File: src/rtl/dllp_scheduler.sv
// Transmit-side DLLP scheduler: turns receiver events and flow-control timing into
// Ack, Nak and UpdateFC DLLP bodies, presented one at a time to the TX arbiter.
module dllp_scheduler #(
  parameter int ACK_LAT_LIMIT   = 64,
  parameter int ACK_COALESCE    = 4,
  parameter int FC_UPDATE_LIMIT = 512
) (
  input  logic        clk,
  input  logic        rst,
  input  logic        rx_tlp_good,
  input  logic        rx_tlp_bad,
  input  logic [11:0] next_rcv_seq,
  input  logic [2:0]  fc_update_req,
  input  logic [7:0]  p_hdr,
  input  logic [7:0]  np_hdr,
  input  logic [7:0]  cpl_hdr,
  input  logic [11:0] p_data,
  input  logic [11:0] np_data,
  input  logic [11:0] cpl_data,
  input  logic        dllp_ready,
  output logic        dllp_valid,
  output logic [31:0] dllp_o,
  output logic        nak_scheduled
);

  localparam int ATW = $clog2(ACK_LAT_LIMIT + 1);
  localparam int CW  = $clog2(ACK_COALESCE + 1);
  localparam int FW  = $clog2(FC_UPDATE_LIMIT);

  localparam logic [0:0] IDLE = 1'b0;
  localparam logic [0:0] SEND = 1'b1;

  localparam logic [2:0] SEL_NAK   = 3'd0;
  localparam logic [2:0] SEL_ACK   = 3'd1;
  localparam logic [2:0] SEL_FCP   = 3'd2;
  localparam logic [2:0] SEL_FCNP  = 3'd3;
  localparam logic [2:0] SEL_FCCPL = 3'd4;

  logic [0:0]     state;
  logic [2:0]     sel;
  logic           nak_pend;
  logic           ack_pend;
  logic [2:0]     fc_pend;
  logic [CW-1:0]  tlp_cnt;
  logic [CW-1:0]  tlp_cnt_nxt;
  logic [ATW-1:0] ack_timer;
  logic [FW-1:0]  fc_timer;

  logic [11:0] seq;
  logic        bad_eff;
  logic        ack_due;
  logic        fc_wrap;
  logic        accept;
  logic        acc_nak;
  logic        acc_ack;
  logic [2:0]  acc_fc;
  logic [2:0]  fc_set;

  logic        cand_any;
  logic [2:0]  cand_sel;
  logic [31:0] cand_word;

  assign seq     = next_rcv_seq - 12'd1;
  // A bad TLP arriving alongside a good one, or while a Nak is outstanding, is dropped.
  assign bad_eff = rx_tlp_bad & ~rx_tlp_good & ~nak_scheduled;
  assign ack_due = ack_pend & ((ack_timer == ATW'(ACK_LAT_LIMIT)) |
                               (tlp_cnt == CW'(ACK_COALESCE)));
  assign fc_wrap = (fc_timer == FW'(FC_UPDATE_LIMIT - 1));
  assign accept  = (state == SEND) & dllp_valid & dllp_ready;
  assign acc_nak = accept & (sel == SEL_NAK);
  assign acc_ack = accept & (sel == SEL_ACK);
  assign acc_fc  = {accept & (sel == SEL_FCCPL), accept & (sel == SEL_FCNP),
                    accept & (sel == SEL_FCP)};
  assign fc_set  = fc_update_req | {3{fc_wrap}};

  always_comb begin
    tlp_cnt_nxt = (acc_nak | acc_ack) ? '0 : tlp_cnt;
    if (rx_tlp_good && (tlp_cnt_nxt != CW'(ACK_COALESCE)))
      tlp_cnt_nxt = tlp_cnt_nxt + CW'(1);
  end

  always_comb begin
    cand_any  = 1'b0;
    cand_sel  = SEL_NAK;
    cand_word = 32'h0;
    if (nak_pend) begin
      cand_any  = 1'b1;
      cand_sel  = SEL_NAK;
      cand_word = {8'h10, 8'h00, 4'h0, seq};
    end else if (ack_due) begin
      cand_any  = 1'b1;
      cand_sel  = SEL_ACK;
      cand_word = {8'h00, 8'h00, 4'h0, seq};
    end else if (fc_pend[0]) begin
      cand_any  = 1'b1;
      cand_sel  = SEL_FCP;
      cand_word = {8'h80, 2'b00, p_hdr, 2'b00, p_data};
    end else if (fc_pend[1]) begin
      cand_any  = 1'b1;
      cand_sel  = SEL_FCNP;
      cand_word = {8'hA0, 2'b00, np_hdr, 2'b00, np_data};
    end else if (fc_pend[2]) begin
      cand_any  = 1'b1;
      cand_sel  = SEL_FCCPL;
      cand_word = {8'hC0, 2'b00, cpl_hdr, 2'b00, cpl_data};
    end
  end

  // Pending flags: a set on the same edge as the accept-driven clear always wins.
  always_ff @(posedge clk or negedge rst) begin
    if (!rst) begin
      nak_pend      <= 1'b0;
      ack_pend      <= 1'b0;
      fc_pend       <= 3'b000;
      tlp_cnt       <= '0;
      ack_timer     <= '0;
      fc_timer      <= '0;
      nak_scheduled <= 1'b0;
    end else begin
      nak_pend <= (nak_pend & ~acc_nak) | bad_eff;
      ack_pend <= (ack_pend & ~(acc_nak | acc_ack)) | rx_tlp_good;
      fc_pend  <= (fc_pend & ~acc_fc) | fc_set;
      tlp_cnt  <= tlp_cnt_nxt;
      fc_timer <= fc_wrap ? '0 : fc_timer + FW'(1);
      if (acc_nak | acc_ack | ~ack_pend)
        ack_timer <= '0;
      else if (ack_timer != ATW'(ACK_LAT_LIMIT))
        ack_timer <= ack_timer + ATW'(1);
      if (acc_nak)
        nak_scheduled <= 1'b1;
      else if (rx_tlp_good)
        nak_scheduled <= 1'b0;
    end
  end

  always_ff @(posedge clk or negedge rst) begin
    if (!rst) begin
      state      <= IDLE;
      sel        <= SEL_NAK;
      dllp_valid <= 1'b0;
      dllp_o     <= 32'h0;
    end else begin
      case (state)
        IDLE: begin
          if (cand_any) begin
            dllp_o     <= cand_word;
            sel        <= cand_sel;
            dllp_valid <= 1'b1;
            state      <= SEND;
          end
        end
        SEND: begin
          if (dllp_ready) begin
            dllp_valid <= 1'b0;
            state      <= IDLE;
          end
        end
        default: begin
          dllp_valid <= 1'b0;
          state      <= IDLE;
        end
      endcase
    end
  end

endmodule

File: config.mk
export PLATFORM = asap7
export DESIGN_NAME = dllp_scheduler
export DESIGN_NICKNAME = d
export VERILOG_FILES = /design/src/rtl/dllp_scheduler.sv
export SDC_FILE = /design/constraint.sdc
export NUM_CORES = 1
export LEC_CHECK = 0
export ABC_AREA = 1
export BUFFER_PORTS_ARGS = -buffer_cell BUFx2_ASAP7_75t_R
export CORE_MARGIN = 1.5
export CORE_UTILIZATION = 23
export CORNER = TC
export DETAILED_ROUTE_END_ITERATION = 8
export HOLD_SLACK_MARGIN = 8.0
export MAX_ROUTING_LAYER = M5
export SLEW_MARGIN = 5
export SYNTH_ARGS = -nofsm -noshare
export SYNTH_HDL_FRONTEND = slang
export SYNTH_SLANG_ARGS = --single-unit
File: constraint.sdc
# times in ps, capacitances in fF
create_clock -name clk -period 330 [get_ports clk]
set_input_delay 82.5 -clock clk [delete_from_list [all_inputs] [get_ports clk]]
set_output_delay 82.5 -clock clk [all_outputs]
set_load 2 [all_outputs]
==> results of run 1 <==
## cell usage in the layout, fill, tap and decap left out, drive strengths merged
cell and n:
AND2 19, NOR3 1, AO21 19, BUF 125, NAND3 4, OR2 1, AND4 1, AND3 19
OA211 1, TIEHI 53, OR3 2, NAND2 46, OAI21 31, XNOR2 1, XOR2 15, AOI21 24
NOR2 29, DFFASRHQN 53, TIELO 8, INV 60, AO22 14, OAI22 5, OA21 8, OR5 2
## metal layers
metal	up-vias	global-route usage (%)	share of wire [%]
M7	-	-	0
M1	1468	-	-
M3	169	8.46	44
M4	59	2.01	8.0
M6	0	-	0
M2	2022	10.6	42
M5	0	1.93	6.4
## layout make-up
class | count | share of cell area, %
clock buffers | 7 | 1.17
inverters | 60 | 4.22
multi-input cells | 242 | 40.7
flip-flops and latches | 53 | 31.1
well taps | 108 | 4.88
tie cells | 61 | 4.13
repair buffers | 118 | 13.8
## sequential cells by signal, summed over array words and instances, names as in the netlist
register and cells:
tlp_cnt 3, dllp_o 24, ack_timer 7, nak_scheduled 1, nak_pend 1, sel 2, ack_pend 1, fc_pend 3
state 1, dllp_valid 1, fc_timer 9
## worst register-to-register path, stage by stage, from the launching register on
cell and delay [ps]:
DFFASRHQNx1 91, AND3x1 46, NOR2x1 25, AOI21x1 23
BUFx6f 37, NOR2x1 37, AOI21x1 15
## power groups by stage
stage / clock [W] / combinational, W / sequential, W
4_1_cts: 0.000103 / 0.000490 / 0.000305
6_report: 0.0000996 / 0.000482 / 0.000304
2_1_floorplan: 0 / 0.000393 / 0.000303
3_5_place_dp: 0 / 0.000489 / 0.000310
3_3_place_gp: 0 / 0.000486 / 0.000309
5_1_grt: 0.000109 / 0.000511 / 0.000309
## cells by family (layout without fill, tap and decap cells)
logic type                after synthesis  count (layout)
other                                   2              61
buffers and inverters                  83             185
DFF                                    53              53
AOI/OAI and AO/OA                     102             102
xor gates and xnor gates               16              16
and+or+nand+nor                       124             124
## stage by stage
step / hold WS, ps / area (µm²) / util (%) / std cells
after floorplan: 50.9 / 53.8 / - / 439
after global placement: 52.5 / 63.8 / 29.4 / 642
after detailed placement: 52.8 / 63.8 / 29.4 / 642
after CTS: 28.1 / 64.6 / 29.7 / 649
after global routing: 27.2 / 64.6 / 29.7 / 649
final: 30.9 / 64.6 / 29.7 / 649
## worst max-delay path by stage
stage / end / slack (ps)
finish: dllp_o[11] / 41
global route: dllp_o[0] / 28
CTS: dllp_o[30] / 39
detailed placement: dllp_o[11] / 22
global placement: dllp_o[11] / 25
floorplan: dllp_o[18] / 43
==> results_dict.tcl, run 1 <==
set metrics [dict create \
    post-route-min-period_ps 289 \
    startpoint_type "flip-flop" \
    synth_comb_area_leader "simple AND/OR/NAND/NOR gates" \
    final_antenna_net_count 0 \
    p_per_area_nw_per_um2 13700 \
    yosysTopAreaCell "DFFASRHQNx1" \
    postCtsSetupBuffers 0 \
    hold_end "state" \
    p_int_w 0.000486 \
    ir_drop_mv 4.91 \
    finalCritPeriodShare_pct 87.7 \
    slowest_delay_ps 91 \
    yosysSeqAreaShare_pct 39.2 \
    cp_max_fo 21 \
    ioPinCount 114 \
    power_frac_comb_pct 54.4 \
    dp.final_hpwl_um 1010 \
    hold_viol_final 0 \
    status "completed" \
    crit_cells 6 \
    multiInputGateArea_um2 26.3 \
    synthSimpleGateAreaFrac_pct 23.7 \
    place_ws_ps 21.8 \
    finalPower_w 0.000886 \
    cp_cell_sequence "AND3x1 > NOR2x1 > AOI21x1 > BUFx6f > NOR2x1 > AOI21x1" \
    finalWirelength_um 1240 \
    clk_path_buf_depth 2 \
    r2r_end "dllp_o[11]" \
    nets 621 \
    synth.top_cell.area_share_pct 39.2 \
    fmax_ghz 3.46 \
    power_switching_w 0.000400 \
    crit_slowest_cell "DFFASRHQNx1" \
    timing.final.ws_setup_ps 40.6 \
    drc 0 \
    rsz0062_at_grt "no" \
    cp.buffers_inverters 1 \
    overflow 0 \
    wl_m4_um 99 \
    leakage_nw 43.5 \
    syn_area_per_cell_um2 0.135 \
    cp.arrival_ps 334 \
    worstSkewPairLatency_ps 60 \
    first_global_vias 3560 \
    rr_worst_depth 6 \
    die_w_um 17.9 \
    grt_max_degree 28 \
    htree_levels 2 \
    fp-row-count 54 \
    synth_warnings 1 \
    synthAdderAreaFrac_pct 0 \
    cts_hold_buf 0 \
    endpoint_kind "flip-flop" \
    clkTransAtPathRegs_ps 27 \
    wl_m2_um 519 \
    ff_latch_area_um2 20.1 \
    required_ps 374 \
    critical-path-top-delay-family "simple AND/OR/NAND/NOR gates" \
    numCtsBuffers 5 \
    drt-initial-drc-count 63 \
    cts_resized 0 \
    drv_slew 0 \
    synth_most_common_cell "INVx1" \
    p_clk_share_pct 11.2 \
    holdPathStages 2 \
    synthArstFlopShare_pct 100 \
    reg2reg_setup_slack_ps 41 \
    fill_cells 1075 \
    yosys.area_share.xor_xnor_pct 5.01 \
    critical_path_class "flip-flop to flip-flop" \
    gp_congestion 0.554 \
    synthTopCellsByArea "DFFASRHQNx1 39%, OAI21x1 7.1%, NAND2x1 6.1%" \
    min_path_type "input port to flip-flop" \
    track_usage_pct 6.08 \
    dr.pass1.iters 3 \
    ys_types 31 \
    start_util_pct 23.6 \
    tns_ps 0 \
    port_buffers 105 \
    startpoint "fc_pend[0]" \
    crit-reg2reg-launch "fc_pend[0]" \
    ctsRootBufferMaster "BUFx4" \
    cts_tree "built" \
    ys_top_cells_by_count "55 x INVx1, 53 x DFFASRHQNx1, 36 x NAND2x1" \
    switching_share_pct 45.1 \
    clock-skew-final_ps 3.87 \
    dieArea_um2 321 \
    drt-vias-per-instance 5.73 \
    max-slew-margin-rel_pct 58.9 \
    clock_sinks 53 \
    setup_violations 0 \
    synth_ff_type "DFFASRHQNx1" \
    max_cap_violations 0 \
    max_slew.worst_pin.slew_ps 131 \
    m3_length_um 541 \
    synth_compound_area_share_pct 22.6 \
    drive_gt1_share_pct 34.6 \
    insertedDiodeCount 0 \
    min_from "dllp_ready" \
    routedWlPerCell_um 1.91 \
    core_area_um2 217 \
    grt_pass1_wl_um 1880 \
    synth-seq-cells 53 \
    fp.dieH_um 17.9 \
    pwr-share-seq_pct 34.3 \
    area_growth_syn_to_layout_pct 26.0 \
    synth_area_um2 51.2 \
    syn-instance-count 380 \
    vias 3718 \
]
Note: power is estimated with default switching activity, not from simulation.
==> inputs of run 2 (changes only) <==
--- a/config.mk
+++ b/config.mk
@@ -6,13 +6,14 @@
 export NUM_CORES = 1
 export LEC_CHECK = 0
 export ABC_AREA = 1
-export BUFFER_PORTS_ARGS = -buffer_cell BUFx2_ASAP7_75t_R
+export BUFFER_PORTS_ARGS = -buffer_cell BUFx4_ASAP7_75t_R
 export CORE_MARGIN = 1.5
 export CORE_UTILIZATION = 23
 export CORNER = TC
 export DETAILED_ROUTE_END_ITERATION = 8
 export HOLD_SLACK_MARGIN = 8.0
 export MAX_ROUTING_LAYER = M5
+export SKIP_LAST_GASP = 1
 export SLEW_MARGIN = 5
 export SYNTH_ARGS = -nofsm -noshare
 export SYNTH_HDL_FRONTEND = slang
==> results_dict.tcl, run 2 (synthesis results as in run 1) <==
set metrics [dict create \
    cp.arrival_ps 335 \
    crit-reg2reg-launch "ack_timer[5]" \
    port_buffers 105 \
    grt_max_degree 54 \
    pwr-share-seq_pct 33.0 \
    cp_max_fo 21 \
    clock-skew-final_ps 5.72 \
    switching_share_pct 43.9 \
    ioPinCount 114 \
    vias 3763 \
    start_util_pct 23.6 \
    mostFrequentLayoutCell "BUFx4" \
    reg2reg_setup_slack_ps 38 \
    timing.final.ws_setup_ps 37.6 \
    p_per_area_nw_per_um2 13600 \
    wl_m4_um 117 \
    clock_sinks 53 \
    mostFrequentLayoutCells "110 x BUFx4, 55 x INVx1, 53 x DFFASRHQNx1, 53 x TIEHIx1, 36 x NAND2x1" \
    critical_path_class "flip-flop to flip-flop" \
    r2r_end "dllp_o[5]" \
    status "completed" \
    drc 0 \
    die_w_um 17.9 \
    power_frac_comb_pct 56.4 \
    clk_path_buf_depth 2 \
    finalNonFillerCells 645 \
    drive_gt1_share_pct 34.1 \
    p_int_w 0.000513 \
    overflow 0 \
    ctsRootBufferMaster "BUFx4" \
    largest_register_ffs 24 \
    holdWs_ps 28.7 \
    endpoint_kind "flip-flop" \
    first_global_vias 3756 \
    dieArea_um2 321 \
    max_slew.worst_pin.slew_ps 152 \
    routedWlPerCell_um 1.95 \
    nets 616 \
    rr_worst_depth 8 \
    postCtsSetupBuffers 0 \
    max_cap_violations 0 \
    final_antenna_net_count 0 \
    worstSkewPairLatency_ps 62 \
    insertedDiodeCount 0 \
    fmax_ghz 3.42 \
    p_clk_share_pct 10.6 \
    htree_levels 2 \
    max-slew-margin-rel_pct 52.4 \
    area_growth_syn_to_layout_pct 31.2 \
    design_area_um2 67.2 \
    rsz0062_at_grt "no" \
    dp.final_hpwl_um 1010 \
    ir_drop_mv 5.36 \
    cts_resized 0 \
    drt-initial-drc-count 33 \
    post-route-min-period_ps 292 \
    cts_tree "built" \
    startpoint_type "flip-flop" \
    largest_register "dllp_o" \
    leakage_nw 48.6 \
    finalWirelength_um 1260 \
    dp_cells 637 \
    tns_ps 0 \
    dr.pass1.iters 4 \
    hold_viol_final 0 \
    setup_violations 0 \
    drv_slew 0 \
    fp-row-count 54 \
    core_area_um2 217 \
    drt-vias-per-instance 5.83 \
    finalCritPeriodShare_pct 88.6 \
    dpl_cell_area_um2 66.5 \
    clkTransAtPathRegs_ps 32 \
    required_ps 373 \
    wl_m2_um 490 \
    power_switching_w 0.000402 \
    place_ws_ps 25.0 \
    numCtsBuffers 5 \
    grt_pass1_wl_um 1960 \
    m3_length_um 572 \
    fp.dieH_um 17.9 \
    track_usage_pct 6.25 \
    cts_hold_buf 0 \
    reg_top3 "dllp_o: 24 flops, fc_timer: 9 flops, ack_timer: 7 flops" \
    min_path_type "input port to async pin" \
    gp_congestion 0.569 \
]
[run 2: area by class of cell]
cell class	count	area, µm²
Fill cell	994	150
Inverter	60	2.73
Tap cell	108	3.15
Multi-Input combinational cell	242	26.3
Timing Repair Buffer	113	11.6
Clock buffer	7	0.656
Clock inverter	1	0.0875
Tie cell	61	2.67
Sequential cell	53	20.1
[run 2: critical path, stage by stage (launching register included)]
cell and delay (ps):
DFFASRHQNx1 80, NAND3x2 33, INVx2 11, AOI21x1 17, OAI21x1 16, AOI21x1 35
BUFx6f 46, NAND2x2 15, OAI21x1 10
[run 2: power groups by stage]
stage | Combinational (W) | Sequential (W) | Clock, W
3_3_place_gp | 0.000517 | 0.000308 | 0
6_report | 0.000516 | 0.000302 | 0.0000969
5_1_grt | 0.000546 | 0.000307 | 0.000106
3_5_place_dp | 0.000522 | 0.000309 | 0
2_1_floorplan | 0.000393 | 0.000303 | 0
4_1_cts | 0.000523 | 0.000303 | 0.0000987
[run 2: routing by layer]
metal | vias up | global-route usage (%) | share of wire, %
M1 | 1460 | - | -
M2 | 2041 | 10.6 | 39
M3 | 201 | 8.99 | 45
M4 | 61 | 1.91 | 9.3
M5 | 0 | 2.05 | 6.3
M6 | 0 | - | 0
M7 | - | - | 0
[run 2: worst max-delay path by stage]
stage                     from          to
2_1_floorplan       tlp_cnt[1]  dllp_o[18]
3_3_place_gp   next_rcv_seq[0]  dllp_o[11]
3_5_place_dp   next_rcv_seq[0]  dllp_o[11]
4_1_cts           ack_timer[5]  dllp_o[11]
5_1_grt           ack_timer[4]  dllp_o[11]
6_report          ack_timer[5]   dllp_o[5]
[run 2: through the flow]
step / util [%] / total power (W)
floorplan: - / 0.000696
global placement: 30.6 / 0.000825
detailed placement: 30.6 / 0.000831
CTS: 30.9 / 0.000925
global route: 30.9 / 0.000959
finish: 30.9 / 0.000915
==> inputs of run 3 (changes only) <==
==> constraint.sdc (replaced) <==
# times in ps, capacitances in fF
create_clock -name clk -period 330 [get_ports clk]
set_input_delay 0 -clock clk [delete_from_list [all_inputs] [get_ports clk]]
set_output_delay 0 -clock clk [all_outputs]
set_load 2 [all_outputs]
==> results_dict.tcl, run 3 (synthesis results as in run 1) <==
set metrics [dict create \
    status "completed" \
    dpl_cell_area_um2 66.5 \
    htree_levels 2 \
    cp.arrival_ps 363 \
    drt-initial-drc-count 35 \
    vias 4140 \
    area_growth_syn_to_layout_pct 45.6 \
    grt_max_degree 54 \
    finalPower_w 0.00100 \
    routedWlPerCell_um 1.78 \
    fp.dieH_um 17.9 \
    first_global_vias 4170 \
    clock_sinks 53 \
    finalNonFillerCells 742 \
    gp_congestion 0.588 \
    post-route-min-period_ps 318 \
    fp-row-count 54 \
    port_buffers 105 \
    p_clk_share_pct 11.7 \
    cts_tree "built" \
    insertedDiodeCount 0 \
    required_ps 375 \
    largest_register "dllp_o" \
    postCtsSetupBuffers 0 \
    switching_share_pct 41.9 \
    ioPinCount 114 \
    max-slew-margin-rel_pct 20.1 \
    ctsRootBufferMaster "BUFx4" \
    p_per_area_nw_per_um2 13400 \
    finalWirelength_um 1320 \
    core_area_um2 217 \
    fill_cells 1010 \
    post-route-util_pct 34.3 \
    overflow 0 \
    power_switching_w 0.000420 \
    mostFrequentLayoutCells "110 x BUFx4, 96 x BUFx2, 55 x INVx1, 53 x DFFASRHQNx1, 53 x TIEHIx1" \
    drc 0 \
    nets 713 \
    max_slew.worst_pin.slew_ps 256 \
    max_cap_violations 0 \
    pwr-share-seq_pct 30.4 \
    drt-vias-per-instance 5.58 \
    setup_violations 0 \
    startpoint_type "flip-flop" \
    mostFrequentLayoutCell "BUFx4" \
    design_area_um2 74.6 \
    p_int_w 0.000581 \
    dieArea_um2 321 \
    start_util_pct 23.6 \
    leakage_nw 56.3 \
    largest_register_ffs 24 \
    dp.final_hpwl_um 1060 \
    clk_path_buf_depth 2 \
    hold_viol_final 0 \
    reg_top3 "dllp_o: 24 flops, fc_timer: 9 flops, ack_timer: 7 flops" \
    worstSkewPairLatency_ps 62 \
    final_antenna_net_count 0 \
    clkTransAtPathRegs_ps 29 \
    min_path_type "input port to flip-flop" \
    ir_drop_mv 4.44 \
    rsz0062_at_grt "no" \
    dp_cells 638 \
    finalCritPeriodShare_pct 96.3 \
    critical_path_class "flip-flop to flip-flop" \
    fmax_ghz 3.15 \
    endpoint_kind "flip-flop" \
    power_frac_comb_pct 57.9 \
    dr.pass1.iters 4 \
    tns_ps 0 \
    cp_max_fo 18 \
    numCtsBuffers 5 \
    track_usage_pct 6.59 \
    grt_pass1_wl_um 2090 \
    drv_slew 0 \
    drive_gt1_share_pct 44.5 \
    die_w_um 17.9 \
    clock-skew-final_ps 4.80 \
]
-- run 3: cell types whose count changed in the layout (fill, tap and decap cells not counted), sizes merged --
cell  delta
BUF     +97
-- run 3: metrics by stage --
step / setup slack [ps] / hold WS (ps)
after floorplan: 42.6 / -21.2
after global placement: 49.5 / 20.5
after detailed placement: 46.2 / 20.6
after CTS: 9.53 / 8.04
after global routing: 0.302 / 10.7
final: 12.4 / 11.1
-- run 3: final cells by class --
| type | instances | area [µm²] | share of cell area (%) |
|---|---|---|---|
| Clock buffer | 7 | 0.919 | 1.23 |
| Clock inverter | 1 | 0.0875 | 0.117 |
| Inverter | 60 | 2.73 | 3.65 |
| Multi-Input combinational cell | 242 | 26.3 | 35.3 |
| Sequential cell | 53 | 20.1 | 26.9 |
| Tap cell | 108 | 3.15 | 4.22 |
| Tie cell | 61 | 2.67 | 3.58 |
| Timing Repair Buffer | 210 | 18.6 | 25.0 |
-- run 3: worst max-delay path, cell delays in order (launching register included) --
cell and delay, ps:
DFFASRHQNx1 83, NAND3x2 32, INVx3 11, AOI21x1 16, OAI21x1 15, BUFx3 44
NAND2x1 26, OAI21x1 13, BUFx2 22, OAI21x1 11, BUFx2 21
-- run 3: routing by layer --
metal | track usage [%] | routed length, µm
M7 | - | 0
M6 | - | 0
M5 | 1.69 | 68
M4 | 2.10 | 114
M3 | 10.2 | 628
M2 | 10.7 | 512
-- run 3: timing repair --
action / CTS / global route
setup endpoints to repair: 0 / 1
hold endpoints to repair: 84 / 1
hold buffers: 95 / 1
resized for setup: 0 / 2
-- run 3: power by group through the flow --
stage | sequential, W | combinational (W) | clock [W]
floorplan | 0.000303 | 0.000393 | 0
CTS | 0.000305 | 0.000585 | 0.000120
finish | 0.000304 | 0.000579 | 0.000117
detailed placement | 0.000310 | 0.000525 | 0
global placement | 0.000309 | 0.000521 | 0
global route | 0.000309 | 0.000612 | 0.000125
-- run 3: worst paths after layout --
path | start | to | slack [ps] | cells past startpoint
worst max-delay path | tlp_cnt[1] | dllp_o[1] | 12 | 10
worst min-delay path | fc_update_req[2] | fc_pend[2] | 11 | 6
worst max register to register | tlp_cnt[1] | dllp_o[1] | 12 | 10
worst min register to register | fc_timer[0] | fc_timer[0] | 53 | 0
max in group asynchronous | rst | ack_timer[1] | 256 | 3
min in group asynchronous | rst | dllp_o[4] | 14 | 3
